--- config.mk ---
export PLATFORM = asap7
export DESIGN_NAME = branch_resolver_flat
export DESIGN_NICKNAME = d
export VERILOG_FILES = /design/src/rtl/branch_pkg.sv /design/src/rtl/branch_resolver_if.sv /design/src/rtl/branch_stats.sv /design/src/rtl/branch_resolver.sv /design/src/flat_wrapper.sv
export SDC_FILE = /design/constraint.sdc
export NUM_CORES = 1
export LEC_CHECK = 0
export CORE_UTILIZATION = 65
export CORNER = TC
export DETAILED_ROUTE_END_ITERATION = 6
export DONT_BUFFER_PORTS = 1
export PLACE_DENSITY = 0.84
export SETUP_SLACK_MARGIN = 50.0
export SLEW_MARGIN = 20
export SYNTH_ARGS = -nofsm -noshare
export SYNTH_HDL_FRONTEND = slang
export SYNTH_SLANG_ARGS = --single-unit
export TNS_END_PERCENT = 30
--- constraint.sdc ---
# times in ps, capacitances in fF
create_clock -name clk -period 410 [get_ports clk]
set_clock_uncertainty 20 [all_clocks]
set_input_delay 82 -clock clk [delete_from_list [all_inputs] [get_ports clk]]
set_output_delay 82 -clock clk [all_outputs]
set_load 5 [all_outputs]
--- src/rtl/branch_pkg.sv ---
// Shared types and constants for the branch resolution stage.
// The funct3 encoder uses the same ENC_* constants.
package branch_pkg;

   typedef enum logic [1:0] {
      IDLE  = 2'd0,
      EVAL  = 2'd1,
      FLUSH = 2'd2
   } state_t;

   localparam logic ENC_BGE = 1'b0;
   localparam logic ENC_BNE = 1'b1;

   localparam int FLUSH_CNT_W = 4;

   typedef struct packed {
      logic is_branch;
      logic encoded_branch;
      logic alu_zero;
      logic alu_lt;
   } br_flags_t;

   // BNE is taken when the operands differ; BGE is taken when rs1 is not below rs2
   function automatic logic branch_taken(input br_flags_t f);
      return f.is_branch & ((f.encoded_branch == ENC_BNE) ? ~f.alu_zero : ~f.alu_lt);
   endfunction

endpackage

--- src/rtl/branch_resolver_if.sv ---
// Request/result bundle between the branch resolver and its neighbouring stages.
interface branch_resolver_if #(
   parameter int XLEN   = 32,
   parameter int STAT_W = 32
);
   logic              br_valid;
   logic              br_ready;
   logic              is_branch;
   logic              encoded_branch;
   logic              alu_zero;
   logic              alu_lt;
   logic [XLEN-1:0]   target_addr;
   logic [XLEN-1:0]   pc_plus4;
   logic              out_valid;
   logic              out_ready;
   logic              pc_source;
   logic [XLEN-1:0]   next_pc;
   logic              misaligned;
   logic              flush;
   logic [STAT_W-1:0] taken_count;
   logic [STAT_W-1:0] resolved_count;

   modport slave (
      input  br_valid, is_branch, encoded_branch, alu_zero, alu_lt,
             target_addr, pc_plus4, out_ready,
      output br_ready, out_valid, pc_source, next_pc, misaligned, flush,
             taken_count, resolved_count
   );

   modport master (
      output br_valid, is_branch, encoded_branch, alu_zero, alu_lt,
             target_addr, pc_plus4, out_ready,
      input  br_ready, out_valid, pc_source, next_pc, misaligned, flush,
             taken_count, resolved_count
   );
endinterface

--- src/rtl/branch_stats.sv ---
// Saturating taken/resolved counter pair for the branch resolver.
module branch_stats #(
   parameter int STAT_W = 32
) (
   input  logic              clk,
   input  logic              rst_n,
   input  logic              inc_taken,
   input  logic              inc_resolved,
   output logic [STAT_W-1:0] taken_count,
   output logic [STAT_W-1:0] resolved_count
);

   logic [STAT_W-1:0] taken_q, taken_d;
   logic [STAT_W-1:0] resolved_q, resolved_d;

   // Counters stick at all-ones rather than wrapping
   always_comb begin
      taken_d    = taken_q;
      resolved_d = resolved_q;
      if (inc_taken && !(&taken_q)) taken_d = taken_q + 1'b1;
      if (inc_resolved && !(&resolved_q)) resolved_d = resolved_q + 1'b1;
   end

   always_ff @(posedge clk or negedge rst_n) begin
      if (!rst_n) begin
         taken_q    <= '0;
         resolved_q <= '0;
      end else begin
         taken_q    <= taken_d;
         resolved_q <= resolved_d;
      end
   end

   assign taken_count    = taken_q;
   assign resolved_count = resolved_q;

endmodule

--- src/rtl/branch_resolver.sv ---
// Branch resolution stage: decides taken/not-taken, drives next PC and a timed flush.
// Optional statistics counters are built only when BRANCH_STATS_EN is defined.
module branch_resolver
   import branch_pkg::*;
#(
   parameter int XLEN         = 32,
   parameter int FLUSH_CYCLES = 2,
   parameter int STAT_W       = 32
) (
   input  logic             clk,
   input  logic             rst_n,
   branch_resolver_if.slave bus
);

   localparam bit FLUSH_EN = (FLUSH_CYCLES > 0);
   localparam logic [FLUSH_CNT_W-1:0] FLUSH_LOAD = FLUSH_CNT_W'(FLUSH_CYCLES);

   state_t                 state_q, state_d;
   logic [FLUSH_CNT_W-1:0] cnt_q, cnt_d;
   br_flags_t              flags_q, flags_d;
   logic [XLEN-1:0]        target_q, target_d;
   logic [XLEN-1:0]        pc4_q, pc4_d;

   logic raw_taken;
   logic mis_raw;
   logic take;

   // All result outputs come from the captured operands, never the live inputs
   assign raw_taken = branch_taken(flags_q);
   assign mis_raw   = raw_taken & (target_q[1:0] != 2'b00);
   assign take      = raw_taken & ~mis_raw;

   always_comb begin
      state_d  = state_q;
      cnt_d    = cnt_q;
      flags_d  = flags_q;
      target_d = target_q;
      pc4_d    = pc4_q;
      case (state_q)
         IDLE: begin
            if (bus.br_valid) begin
               flags_d  = '{is_branch:      bus.is_branch,
                            encoded_branch: bus.encoded_branch,
                            alu_zero:       bus.alu_zero,
                            alu_lt:         bus.alu_lt};
               target_d = bus.target_addr;
               pc4_d    = bus.pc_plus4;
               state_d  = EVAL;
            end
         end
         EVAL: begin
            if (bus.out_ready) begin
               if (take && FLUSH_EN) begin
                  state_d = FLUSH;
                  cnt_d   = FLUSH_LOAD;
               end else begin
                  state_d = IDLE;
               end
            end
         end
         FLUSH: begin
            // Leave on the cycle the count would hit zero so flush lasts FLUSH_CYCLES cycles
            if (cnt_q <= 1) begin
               state_d = IDLE;
               cnt_d   = '0;
            end else begin
               cnt_d = cnt_q - 1'b1;
            end
         end
         default: state_d = IDLE;
      endcase
   end

   always_ff @(posedge clk or negedge rst_n) begin
      if (!rst_n) begin
         state_q  <= IDLE;
         cnt_q    <= '0;
         flags_q  <= '0;
         target_q <= '0;
         pc4_q    <= '0;
      end else begin
         state_q  <= state_d;
         cnt_q    <= cnt_d;
         flags_q  <= flags_d;
         target_q <= target_d;
         pc4_q    <= pc4_d;
      end
   end

   assign bus.br_ready   = (state_q == IDLE);
   assign bus.out_valid  = (state_q == EVAL);
   assign bus.pc_source  = (state_q == EVAL) & take;
   assign bus.misaligned = (state_q == EVAL) & mis_raw;
   assign bus.next_pc    = take ? target_q : pc4_q;
   assign bus.flush      = (state_q == FLUSH);

`ifdef BRANCH_STATS_EN
   logic result_accept;
   assign result_accept = (state_q == EVAL) & bus.out_ready;

   branch_stats #(.STAT_W(STAT_W)) u_stats (
      .clk            (clk),
      .rst_n          (rst_n),
      .inc_taken      (result_accept & take),
      .inc_resolved   (result_accept),
      .taken_count    (bus.taken_count),
      .resolved_count (bus.resolved_count)
   );
`else
   assign bus.taken_count    = '0;
   assign bus.resolved_count = '0;
`endif

endmodule

--- src/flat_wrapper.sv ---
// flat-port wrapper written by rule: the top's interface ports become plain ports
module branch_resolver_flat import branch_pkg::*;
#(
   parameter int XLEN         = 32,
   parameter int FLUSH_CYCLES = 2,
   parameter int STAT_W       = 32
)
  (clk, rst_n, bus_br_valid, bus_is_branch, bus_encoded_branch, bus_alu_zero, bus_alu_lt, bus_target_addr, bus_pc_plus4, bus_out_ready, bus_br_ready, bus_out_valid, bus_pc_source, bus_next_pc, bus_misaligned, bus_flush, bus_taken_count, bus_resolved_count);
  branch_resolver_if #(.XLEN(XLEN), .STAT_W(STAT_W)) bus_i ();
  input  logic clk;
  input  logic rst_n;
  input wire logic [$bits(bus_i.br_valid)-1:0] bus_br_valid;
  input wire logic [$bits(bus_i.is_branch)-1:0] bus_is_branch;
  input wire logic [$bits(bus_i.encoded_branch)-1:0] bus_encoded_branch;
  input wire logic [$bits(bus_i.alu_zero)-1:0] bus_alu_zero;
  input wire logic [$bits(bus_i.alu_lt)-1:0] bus_alu_lt;
  input wire logic [$bits(bus_i.target_addr)-1:0] bus_target_addr;
  input wire logic [$bits(bus_i.pc_plus4)-1:0] bus_pc_plus4;
  input wire logic [$bits(bus_i.out_ready)-1:0] bus_out_ready;
  output wire logic [$bits(bus_i.br_ready)-1:0] bus_br_ready;
  output wire logic [$bits(bus_i.out_valid)-1:0] bus_out_valid;
  output wire logic [$bits(bus_i.pc_source)-1:0] bus_pc_source;
  output wire logic [$bits(bus_i.next_pc)-1:0] bus_next_pc;
  output wire logic [$bits(bus_i.misaligned)-1:0] bus_misaligned;
  output wire logic [$bits(bus_i.flush)-1:0] bus_flush;
  output wire logic [$bits(bus_i.taken_count)-1:0] bus_taken_count;
  output wire logic [$bits(bus_i.resolved_count)-1:0] bus_resolved_count;
  assign bus_i.br_valid = bus_br_valid;
  assign bus_i.is_branch = bus_is_branch;
  assign bus_i.encoded_branch = bus_encoded_branch;
  assign bus_i.alu_zero = bus_alu_zero;
  assign bus_i.alu_lt = bus_alu_lt;
  assign bus_i.target_addr = bus_target_addr;
  assign bus_i.pc_plus4 = bus_pc_plus4;
  assign bus_i.out_ready = bus_out_ready;
  assign bus_br_ready = bus_i.br_ready;
  assign bus_out_valid = bus_i.out_valid;
  assign bus_pc_source = bus_i.pc_source;
  assign bus_next_pc = bus_i.next_pc;
  assign bus_misaligned = bus_i.misaligned;
  assign bus_flush = bus_i.flush;
  assign bus_taken_count = bus_i.taken_count;
  assign bus_resolved_count = bus_i.resolved_count;
  branch_resolver #(.XLEN(XLEN), .FLUSH_CYCLES(FLUSH_CYCLES), .STAT_W(STAT_W)) u_core (.clk(clk), .rst_n(rst_n), .bus(bus_i));
endmodule
# == After elaboration in Yosys (flattened, before gate mapping) ==
# Cells that the tools add are included.
# totals
ff_bits,74
input_bits,72
output_inout_bits,101
# op_classes
add_sub_neg,1
magnitude_cmp,1
n_eq_ne,6
n_mux,11
n_bitwise,8
n_reduce_logical,6
# op_table
op,n
two-way mux 32 bit,1
two-way mux 4 bit,3
two-way mux 2 bit,4
case mux 4 bit (2 select lines),1
case mux 2 bit (3 select lines),1
AND reduction 3 bit,2
AND 1 bit,5
"less-or-equal comparator 4 x 1 -> 1 bit, second input constant",1
"inequality test 2 x 1 -> 1 bit, second input constant",2
"inequality test 2 bit, second input constant",2
nonzero test 2 bit,2
"subtractor 4 x 1 -> 4 bit, second input constant",1
inverter 1 bit,3
"== test 2 x 1 -> 1 bit, second input constant",1
"== test 2 bit, second input constant",1
zero test 2 bit,1
AND reduction 2 bit,1
two-way mux 1 bit,1

# == Depth between registers and ports, before layout ==
# Gate-level depths: netlist of run 1.
# depth
word_depth,9
mapped_depth,6
depth_no_buf,4

# == Worst setup path after synthesis of run 1 ==
# No wires, ideal clock.
# synth_path
path_kind,reg-to-output
startpoint,register u_core.flags_q[2] (netlist bit)
endpoint,output port bus_next_pc[10]
t_arrival_ps,205.6
path_slack_ps,102.4
path_stages_with_launch,7
n_path_buf,2
path_cell_list,DFFASRHQNx1 AND2x2 AO21x1 BUFx6f BUFx4f AND3x1 AOI21x1
# synth_between
elab_chain_len,6
# synth_lines
element,line_no,source
"start, declared",branch_resolver.sv:20,"br_flags_t flags_q, flags_d;"
"start signal, assigned",branch_resolver.sv:84,flags_q <= flags_d;
two-way mux 1 bit *,branch_pkg.sv:25,return f.is_branch & ((f.encoded_branch == ENC_BNE) ? ~f.alu_zero : ~f.alu_lt);
AND 1 bit *,branch_pkg.sv:25,
AND 1 bit,branch_resolver.sv:30,assign mis_raw = raw_taken & (target_q[1:0] != 2'b00);
inverter 1 bit,branch_resolver.sv:31,assign take = raw_taken & ~mis_raw;
AND 1 bit *,branch_resolver.sv:31,
two-way mux 32 bit *,branch_resolver.sv:94,assign bus.next_pc = take ? target_q : pc4_q;
"end, declared",flat_wrapper.sv:23,output wire logic [$bits(bus_i.next_pc)-1:0] bus_next_pc;
# Every way passes the cells marked *; elsewhere a longest branch is shown, timed or not.

# == Final worst setup path of run 1 ==
# layout_path
startpoint,register u_core.flags_q[2] (netlist bit)
endpoint,output port bus_next_pc[13]
# The elaborated chain is that of the path after synthesis.

==> key figures, run 1 <==
Layout
  – Fraction of layout cells with a size suffix above 1: between 20 and 25%
  – Diode count: 0
  – Commonest cells after routing, fill and taps aside: BUFx2, DFFASRHQNx1, TIEHIx1
  – Nets: between 600 and 700
  – Area grow syn2layout: 18.3%
  – Most common cell after layout, fill and taps aside: BUFx2
  – Non-filler cells in the finished layout: roughly 650

Floorplan
  – Core Rows: 34
  – Die area: approximately 130 sq um
  – Starting density of the core: 67.4%
  – Core area: around 86 sq um
  – Die Span Y: between 10 and 15 um
  – IO Pins: ~170
  – Die width: ~11 um

Synthesis
  – Synth Cell Area: slightly below 60 sq um
  – Leading area contributor after synthesis: DFFASRHQNx1
  – Post-synthesis register bit count: 74
  – Register area share after synthesis: just under 50%
  – Ys Warns: 1
  – Synth top area share: between 40% and 50%
  – Mapped Avg Cell Area: around 0.15 sq um
  – Cells after Synth: 400
  – Top post-synthesis cells by area: DFFASRHQNx1, AO21x1, NOR2x1
  – Synth unique cells: 26

Placement
  – HPWL Detailed: 770 um
  – Post-Place Cells: 552
  – Pre-CTS WS: between 60 and 70 ps
  – Number of port buffers: 0
  – Final GP Congestion: 0.558

Setup path
  – Setup Crit Path Kind: reg2out
  – Flop2flop setup slack: ~80 ps
  – CP max FO: 14
  – RR Endpoint: u_core.pc4_q[16]
  – Reg2reg path depth: 4
  – R2r startpoint: u_core.state_q[0]
  – Critical Path RT: between 300 and 400 ps
  – Crit start category: flip-flop
  – Critical Path Sink Type: primary output
  – Worst path arrival time: about 300 ps

Pwr
  – Worst VDD drop: 0.00571 V
  – Overall power: ~1300 uW
  – Leakage: around 0.042 uW
  – Cell Pwr Density: ~18000 mW/mm^2

Clock tree
  – Sink Count: between 70 and 80
  – Clock latency on the worst-skew pair: roughly 66 ps
  – Htree depth: 3
  – Max clock buf depth: 2
  – Clock Root Buffer: BUFx2
  – CTS Buf Count: 9
  – CTS tree: built
  – Clock slew at reported path FFs: 39 ps

Route
  – WL per Instance: ~1.9 um
  – Via-to-Cell Ratio: 6.32
  – 1st-pass router iterations: 3
  – Vias: 4077
  – Post-route DRC violation count: 0
  – Routed Antenna Nets: 0
  – Routed WL: between 1000 and 1500 um
  – 1st-iter DRT viols: 173

Timing
  – Fin worst setup slack: roughly 10 ps
  – Slew HR: between 20% and 30%
  – Fin crit period: 400 ps
  – Max Slew Vio Count: 0
  – TNS Setup: 0 ps
  – Endpoints failing setup: 0
  – Final period util: a little over nine tenths
  – RSZ-0062 raised after global routing: yes
  – Actual slew at the worst max-slew pin: 253 ps
  – Fmax: ~2500 MHz
  – Count of final hold-check violations: 0

Global routing
  – First-pass GRT wire length: 1930 um
  – GRT Total Usage: 11.4%
  – GRT overflow: 0
  – Vias in the first global route: 3926
  – Pin count of the biggest net entering global routing: between 100 and 150

Min path
  – Hold Crit Start: bus_pc_plus4[19]
  – End of the worst hold path: u_core.pc4_q[19]
  – Hold Path Class: in2reg
  – Hold Path Depth: 2

Run status
  – Run status: complete, no violations

Flow run
  – Max Cap Viol: 0
[layer usage]
| layer | track usage, % | part of all wire (%) | wire [um] | vias to the layer above |
|---|---|---|---|---|
| M2 | 23.6 | 30 | 360 | 2102 |
| M3 | 22.3 | 48 | 583 | 397 |
| M6 | 0 | 0 | 0 | 0 |
| M4 | 4.81 | 14 | 167 | 111 |
| M5 | 5.78 | 7.9 | 95 | 0 |
| M1 | - | - | - | 1467 |
| M7 | 0 | 0 | 0 | - |
[stage by stage]
stage | util, % | hold WS [ps] | instance area [sq um]
after floorplan | - | 40.8 | 64.1
after global placement | 70.9 | 42.0 | 61.2
after detailed placement | 70.9 | 41.9 | 61.2
after CTS | 79.6 | 5.51 | 68.7
after global routing | 79.7 | 0.623 | 68.8
final | 79.7 | 8.01 | 68.8
[where the power goes]
part / internal (uW) / switching, uW / total, uW / leakage [uW]
clock network: 44.4 / 74.2 / 119 / 0.00149
logic: 302 / 398 / 700 / 0.0276
registers: 356 / 94.4 / 450 / 0.0126
[critical path: stages (launching register included)]
cell and delay (ps):
DFFASRHQNx1 71, AND2x2 28, AO21x2 38, NAND2x2 21, BUFx6f 27, AOI21x1 14
BUFx3 26
[what timing repair did]
| action | in CTS | in global routing |
|---|---|---|
| hold buffers | 70 | 1 |
| setup endpoints to repair | 34 | 34 |
| cloned | 3 | 0 |
| pin swaps | 1 | 0 |
| endpoints found under the hold margin | 143 | 2 |
| setup buffers | 4 | 0 |
[synth_stat cells, drive strengths merged]
library cell	n
NOR2	70
NOR3	1
NAND2	4
OR3	1
OA21	2
AO21	73
OA211	1
AOI211	1
AND2	4
AND4	2
INV	7
DFFASRHQN	74
TIEHI	1
TIELO	1
BUF	89
OAI22	1
AOI21	33
AND3	35
[cell type report]
| type | count | area, sq um |
|---|---|---|
| clock buffer | 11 | 1.04 |
| clock inverter | 4 | 0.306 |
| fill | 380 | 17.5 |
| inverter | 7 | 0.306 |
| multi-input combinational | 228 | 21.4 |
| sequential | 74 | 28.1 |
| tap | 68 | 1.98 |
| tie | 138 | 6.04 |
| timing repair buffer | 115 | 9.65 |
[flip-flops by register name, summed over array words and instances, names as in the netlist]
| signal | count |
|---|---|
| u_core.flags_q | 4 |
| u_core.target_q | 32 |
| u_core.cnt_q | 4 |
| u_core.state_q | 2 |
| u_core.pc4_q | 32 |
[cell families after synthesis]
family / Yosys count / share of synthesized area, %
DFF: 74 / 48.2
AOI/OAI and AO/OA: 111 / 18.7
other: 2 / 0.150
and+or+nand+nor: 117 / 18.0
buffers and inverters: 96 / 14.8
[how the worst max path moves through the flow]
stage / from / end / slack, ps / cells after the start
6_report: u_core.flags_q[2] / bus_next_pc[13] / 10 / 6
5_1_grt: u_core.flags_q[2] / bus_next_pc[13] / -3 / 6
4_1_cts: u_core.flags_q[2] / bus_next_pc[11] / 13 / 6
3_5_place_dp: u_core.flags_q[2] / bus_next_pc[11] / 64 / 6
3_3_place_gp: u_core.flags_q[2] / bus_next_pc[4] / 68 / 6
2_1_floorplan: u_core.flags_q[2] / bus_next_pc[10] / 102 / 6
No activity file was read; power rests on OpenSTA's default activity.
==> inputs of run 2 (changes only) <==
CORE_ASPECT_RATIO = 0.7   (was not set)
==> run 2 against run 1 <==
  * Register-to-register slack gained 36 ps
  * Die area grew 0.45%
  * Worst hold slack lost 5.8 ps
  * Cell count shrank 2.8%
  * Core utilization shrank 2.1 points
  * Cell area shrank 0.76%
  * Clock power grew 21%
  * Via count shrank 1.1%
  * Global-route usage shrank 1.1 points
  * Sequential share of layout area grew 0.31 points
  * Worst setup slack gained 8.0 ps
  * Critical endpoint is now bus_next_pc[21]
==> key figures, run 2 (synthesis results as in run 1) <==
Pwr
  – Leakage: around 0.042 uW
  – Worst VDD drop: around 0.0083 V
  – Overall power: 1280 uW
  – Cell Pwr Density: roughly 19000 mW/mm^2

Route
  – Routed WL: roughly 1200 um
  – 1st-iter DRT viols: between 80 and 90
  – Vias: roughly 4k
  – 1st-pass router iterations: 3
  – WL per Instance: around 1.9 um
  – Routed Antenna Nets: 0
  – Post-route DRC violation count: 0
  – Via-to-Cell Ratio: about 6.4

Clock tree
  – Clock slew at reported path FFs: 22 ps
  – Clock Root Buffer: BUFx4
  – CTS Buf Count: 9
  – Max clock buf depth: 2
  – Clock latency on the worst-skew pair: approximately 60 ps
  – Htree depth: 3
  – CTS tree: built
  – Sink Count: 74

Setup path
  – Critical Path Sink Type: primary output
  – Slowest stage cell on the critical path: DFFASRHQNx1
  – Crit-path max cell delay: 68 ps
  – RR Endpoint: u_core.target_q[22]
  – Reg2reg path depth: 4
  – Cell chain of the critical path: AND2x2 -> AO21x2 -> BUFx6f -> AND3x1 -> AOI21x1 -> BUFx3
  – R2r startpoint: u_core.state_q[0]
  – Critical Path RT: ~300 ps
  – CP max FO: 18
  – Crit start category: flip-flop
  – Worst path arrival time: ~290 ps
  – Setup Crit Path Kind: reg2out
  – Flop2flop setup slack: ~120 ps

Run status
  – Run status: complete, no violations

Timing
  – Count of final hold-check violations: 0
  – Actual slew at the worst max-slew pin: roughly 170 ps
  – Endpoints failing setup: 0
  – Fin crit period: 392 ps
  – RSZ-0062 raised after global routing: yes
  – Fmax: around 2600 MHz
  – Final period util: 95.5%
  – Slew HR: roughly 48%
  – TNS Setup: 0 ps
  – Max Slew Vio Count: 0

Layout
  – Diode count: 0
  – Non-filler cells in the finished layout: approximately 630
  – Commonest cells after routing, fill and taps aside: DFFASRHQNx1, TIEHIx1, AO21x1
  – FILL cells: around 420
  – Area grow syn2layout: 17.4%
  – Biggest registers after layout: u_core.pc4_q x32, u_core.target_q x32
  – Fraction of layout cells with a size suffix above 1: between 20% and 30%
  – Nets: around 640

Placement
  – HPWL Detailed: 815 um
  – Final GP Congestion: ~0.57
  – Post-Place Cells: about 550
  – Number of port buffers: 0

Floorplan
  – Die area: 132 sq um
  – Die Span Y: 9.91 um
  – Core area: 87.9 sq um
  – Starting density of the core: between 60% and 70%
  – Core Rows: 29
  – Die width: between 10 and 15 um
  – IO Pins: between 150 and 200

Min path
  – Hold Path Class: in2async

Global routing
  – Most Crowded Layer GR: M2
  – Pin count of the biggest net entering global routing: around 80
  – M3 usage in global routing: a little under a fifth
  – GRT Total Usage: between 10% and 20%
  – First-pass GRT wire length: around 1700 um
  – Vias in the first global route: 3516
  – GRT overflow: 0
  – M4 usage: between 7 and 8%
  – M2 Track Usage GR: 21.8%

Flow run
  – Max Cap Viol: 0
run 2: cell count changes in the layout (fill, tap and decap cells not counted):
cell | previous run | this run
INVx4 | 1 | 0
BUFx3 | 36 | 35
BUFx4 | 0 | 9
BUFx4f | 2 | 1
BUFx2 | 79 | 64
BUFx10 | 3 | 2
INVx3 | 3 | 1
BUFx6f | 4 | 8
run 2: per-layer routing:
layer | share of wire (%) | wire length [um]
M4 | 16 | 189
M6 | 0 | 0
M2 | 32 | 377
M3 | 46 | 553
M7 | 0 | 0
M5 | 6.2 | 74
run 2: layout make-up:
class	count	area, sq um	area share, %
clock buffers	14	1.65	2.41
clock inverters	1	0.0729	0.107
flip-flops and latches	74	28.1	41.1
well taps	58	1.69	2.48
multi-input cells	228	21.4	31.3
repair buffers	107	9.04	13.2
inverters	7	0.306	0.449
tie cells	138	6.04	8.85
run 2: per-stage QoR:
step | instance area (sq um) | util (%) | hold slack (ps) | setup slack, ps
final | 68.2 | 77.6 | 2.21 | 18.4
after global routing | 68.2 | 77.6 | 0.00282 | 10.2
after CTS | 63.6 | 72.3 | 0.236 | 21.2
after detailed placement | 61.1 | 69.4 | 42.1 | 68.7
after global placement | 61.1 | 69.4 | 42.2 | 72.3
after floorplan | 64.1 | - | 40.8 | 102
run 2: worst max-delay path: cells and delay by family (launching register included):
family / cells / cell delay [ps]
compound gates: 2 / 48
simple gates: 2 / 53
buf+inv: 2 / 54
flops: 1 / 68
run 2: worst max-delay path by stage:
stage / from / endpoint / slack [ps] / cells past startpoint
3_5_place_dp: u_core.target_q[1] / bus_next_pc[22] / 69 / 6
4_1_cts: u_core.target_q[1] / bus_next_pc[22] / 21 / 6
6_report: u_core.flags_q[2] / bus_next_pc[21] / 18 / 6
5_1_grt: u_core.flags_q[2] / bus_next_pc[19] / 10 / 6
3_3_place_gp: u_core.target_q[1] / bus_next_pc[9] / 72 / 6
2_1_floorplan: u_core.flags_q[2] / bus_next_pc[10] / 102 / 6
run 2: report_power, final:
group	switching [uW]	internal [uW]
logic	395	293
clock network	70.0	73.6
registers	96.0	357
run 2: repair_timing:
item                                    in CTS  in global routing
hold endpoints to repair                    74                 62
setup buffers                                3                  1
pin swaps                                    1                  1
hold buffers                                 1                 62
endpoints found under the setup margin      34                 34
==> inputs of run 3 (changes only) <==
CELL_PAD_IN_SITES_DETAIL_PLACEMENT = 0   (was not set)
CELL_PAD_IN_SITES_GLOBAL_PLACEMENT = 1   (was not set)
CORE_UTILIZATION = 52   (was 65)
PLACE_DENSITY = not set   (was 0.84)
PLACE_DENSITY_LB_ADDON = 0.1   (was not set)
==> run 3 against run 2 <==
  * The flow now finishes with violations (max-slew violations)
  * Sequential power is 0.9% lower
  * Cell area about the same
  * Combinational power is 2% higher
==> key figures, run 3 (synthesis results as in run 1) <==
Timing
  – Fmax: between 2000 and 3000 MHz
  – Count of final hold-check violations: 0
  – Max Slew Vio Count: 77
  – TNS Setup: 0 ps
  – Fin crit period: ~400 ps
  – Endpoints failing setup: 0
  – Actual slew at the worst max-slew pin: roughly 450 ps
  – Final period util: between 90% and 100%
  – Fin Hold WS: 3.47 ps
  – RSZ-0062 raised after global routing: yes
  – Slew HR: -40.6%

Global routing
  – Pin count of the biggest net entering global routing: approximately 140
  – GRT overflow: 0
  – Vias in the first global route: between 3k and 4k
  – First-pass GRT wire length: between 1500 and 2000 um
  – GRT Total Usage: a little under 9%

Placement
  – Area of placed instances: 61.0 sq um
  – Number of port buffers: 0
  – Final GP Congestion: 0.540
  – Post-Place Cells: around 550
  – HPWL Detailed: ~770 um

Pwr
  – Worst VDD drop: roughly 0.0048 V
  – Clk pwr share: about a tenth
  – Combinational Power Share: a little over half
  – Sw frac: between 40% and 50%
  – Sw Pwr: about 550 uW
  – Cell Pwr Density: 18700 mW/mm^2
  – P_int: just over 700 uW
  – Seq pwr share: between 30% and 40%
  – Leakage: 0.0417 uW

Setup path
  – Crit start category: flip-flop
  – Critical Path Sink Type: flip-flop
  – Setup Crit Path Kind: reg2reg
  – Worst path arrival time: around 430 ps
  – Critical Path RT: 445 ps
  – CP max FO: between 100 and 150

Floorplan
  – IO Pins: about 170
  – Core area: between 100 and 150 sq um
  – Core Rows: 32
  – Die width: approximately 15 um
  – Die area: around 160 sq um
  – Starting density of the core: between 50% and 60%
  – Die Span Y: between 10 and 15 um

Clock tree
  – CTS Buf Count: 9
  – Max clock buf depth: 2
  – CTS tree: built
  – Clock latency on the worst-skew pair: roughly 62 ps
  – Htree depth: 3
  – Clock Root Buffer: BUFx4
  – Clock slew at reported path FFs: 21 ps
  – Sink Count: 74

Layout
  – Area grow syn2layout: 17.3%
  – Non-filler cells in the finished layout: 630
  – FILL cells: 600
  – Diode count: 0
  – Nets: 636
  – Final instance area: 68.2 sq um
  – Commonest cells after routing, fill and taps aside: DFFASRHQNx1, TIEHIx1, AO21x1
  – Biggest registers after layout: u_core.pc4_q x32, u_core.target_q x32
  – Fraction of layout cells with a size suffix above 1: between 20% and 30%
  – Final core occ: between 60% and 70%

Route
  – Vias: approximately 4k
  – M4 WL: approximately 160 um
  – Routed Antenna Nets: 0
  – WL per Instance: 1.85 um
  – 1st-pass router iterations: 4
  – 1st-iter DRT viols: about 110
  – M2 wire length: 434 um
  – WL M3: ~500 um
  – Post-route DRC violation count: 0
  – Via-to-Cell Ratio: 6.27
  – Routed WL: approximately 1200 um

Run status
  – Run status: complete, but fails checks
  – Failing checks: max-slew violations

Flow run
  – Max Cap Viol: 0

Min path
  – Hold Path Class: in2async
==> run 3: critical path: stages, from the launching register on <==
cell	delay, ps
DFFASRHQNx1	77
AND3x1	35
BUFx10	36
NOR2x1	47
AO21x1	32
==> run 3: path summary, 6_finish.rpt <==
check	startpoint	to	slack (ps)	depth (start not counted)
worst min-delay path	rst_n	u_core.pc4_q[13]	3	1
worst min register to register	u_core.cnt_q[3]	u_core.cnt_q[3]	47	1
worst max-delay path	u_core.state_q[0]	u_core.flags_q[3]	12	4
max in group asynchronous	rst_n	u_core.pc4_q[29]	313	1
min in group clk	bus_target_addr[7]	u_core.target_q[7]	4	1
worst max register to register	u_core.state_q[0]	u_core.flags_q[3]	12	4
==> run 3: power by group through the flow <==
stage | clock, uW | combinational [uW] | sequential [uW]
after CTS | 130 | 686 | 450
after global placement | 0 | 638 | 455
final | 127 | 700 | 449
after detailed placement | 0 | 642 | 456
after floorplan | 0 | 572 | 447
after global routing | 135 | 727 | 457
==> run 3: per-layer routing <==
layer | global-route usage, % | vias to the layer above | share of wire (%)
M5 | 4.33 | 0 | 6.4
M6 | 0 | 0 | 0
M3 | 14.2 | 306 | 43
M4 | 5.12 | 101 | 13
M1 | - | 1447 | -
M7 | 0 | - | 0
M2 | 20.1 | 2095 | 37
==> run 3: final cells by class <==
class                      count  area, sq um  area share, %
tap                           64         1.87           2.74
clock buffer                  13         1.41           2.07
timing repair buffer         106         9.13           13.4
multi-input combinational    228         21.4           31.4
sequential                    74         28.1           41.1
tie                          138         6.04           8.85
inverter                       7        0.306          0.449
==> run 3: timing repair <==
action | in CTS | in global routing
setup buffers | 4 | 1
pin swaps | 2 | 1
hold buffers | 27 | 36
gates cloned | 2 | 0
setup endpoints to repair | 34 | 34
endpoints found under the hold margin | 100 | 36
==> run 3: per-stage QoR <==
stage                     total power, uW  worst slack, ps
final                                1280             12.4
after global placement               1090             65.5
after global routing                 1320             5.90
after floorplan                      1020              102
after CTS                            1270             19.4
after detailed placement             1100             62.4
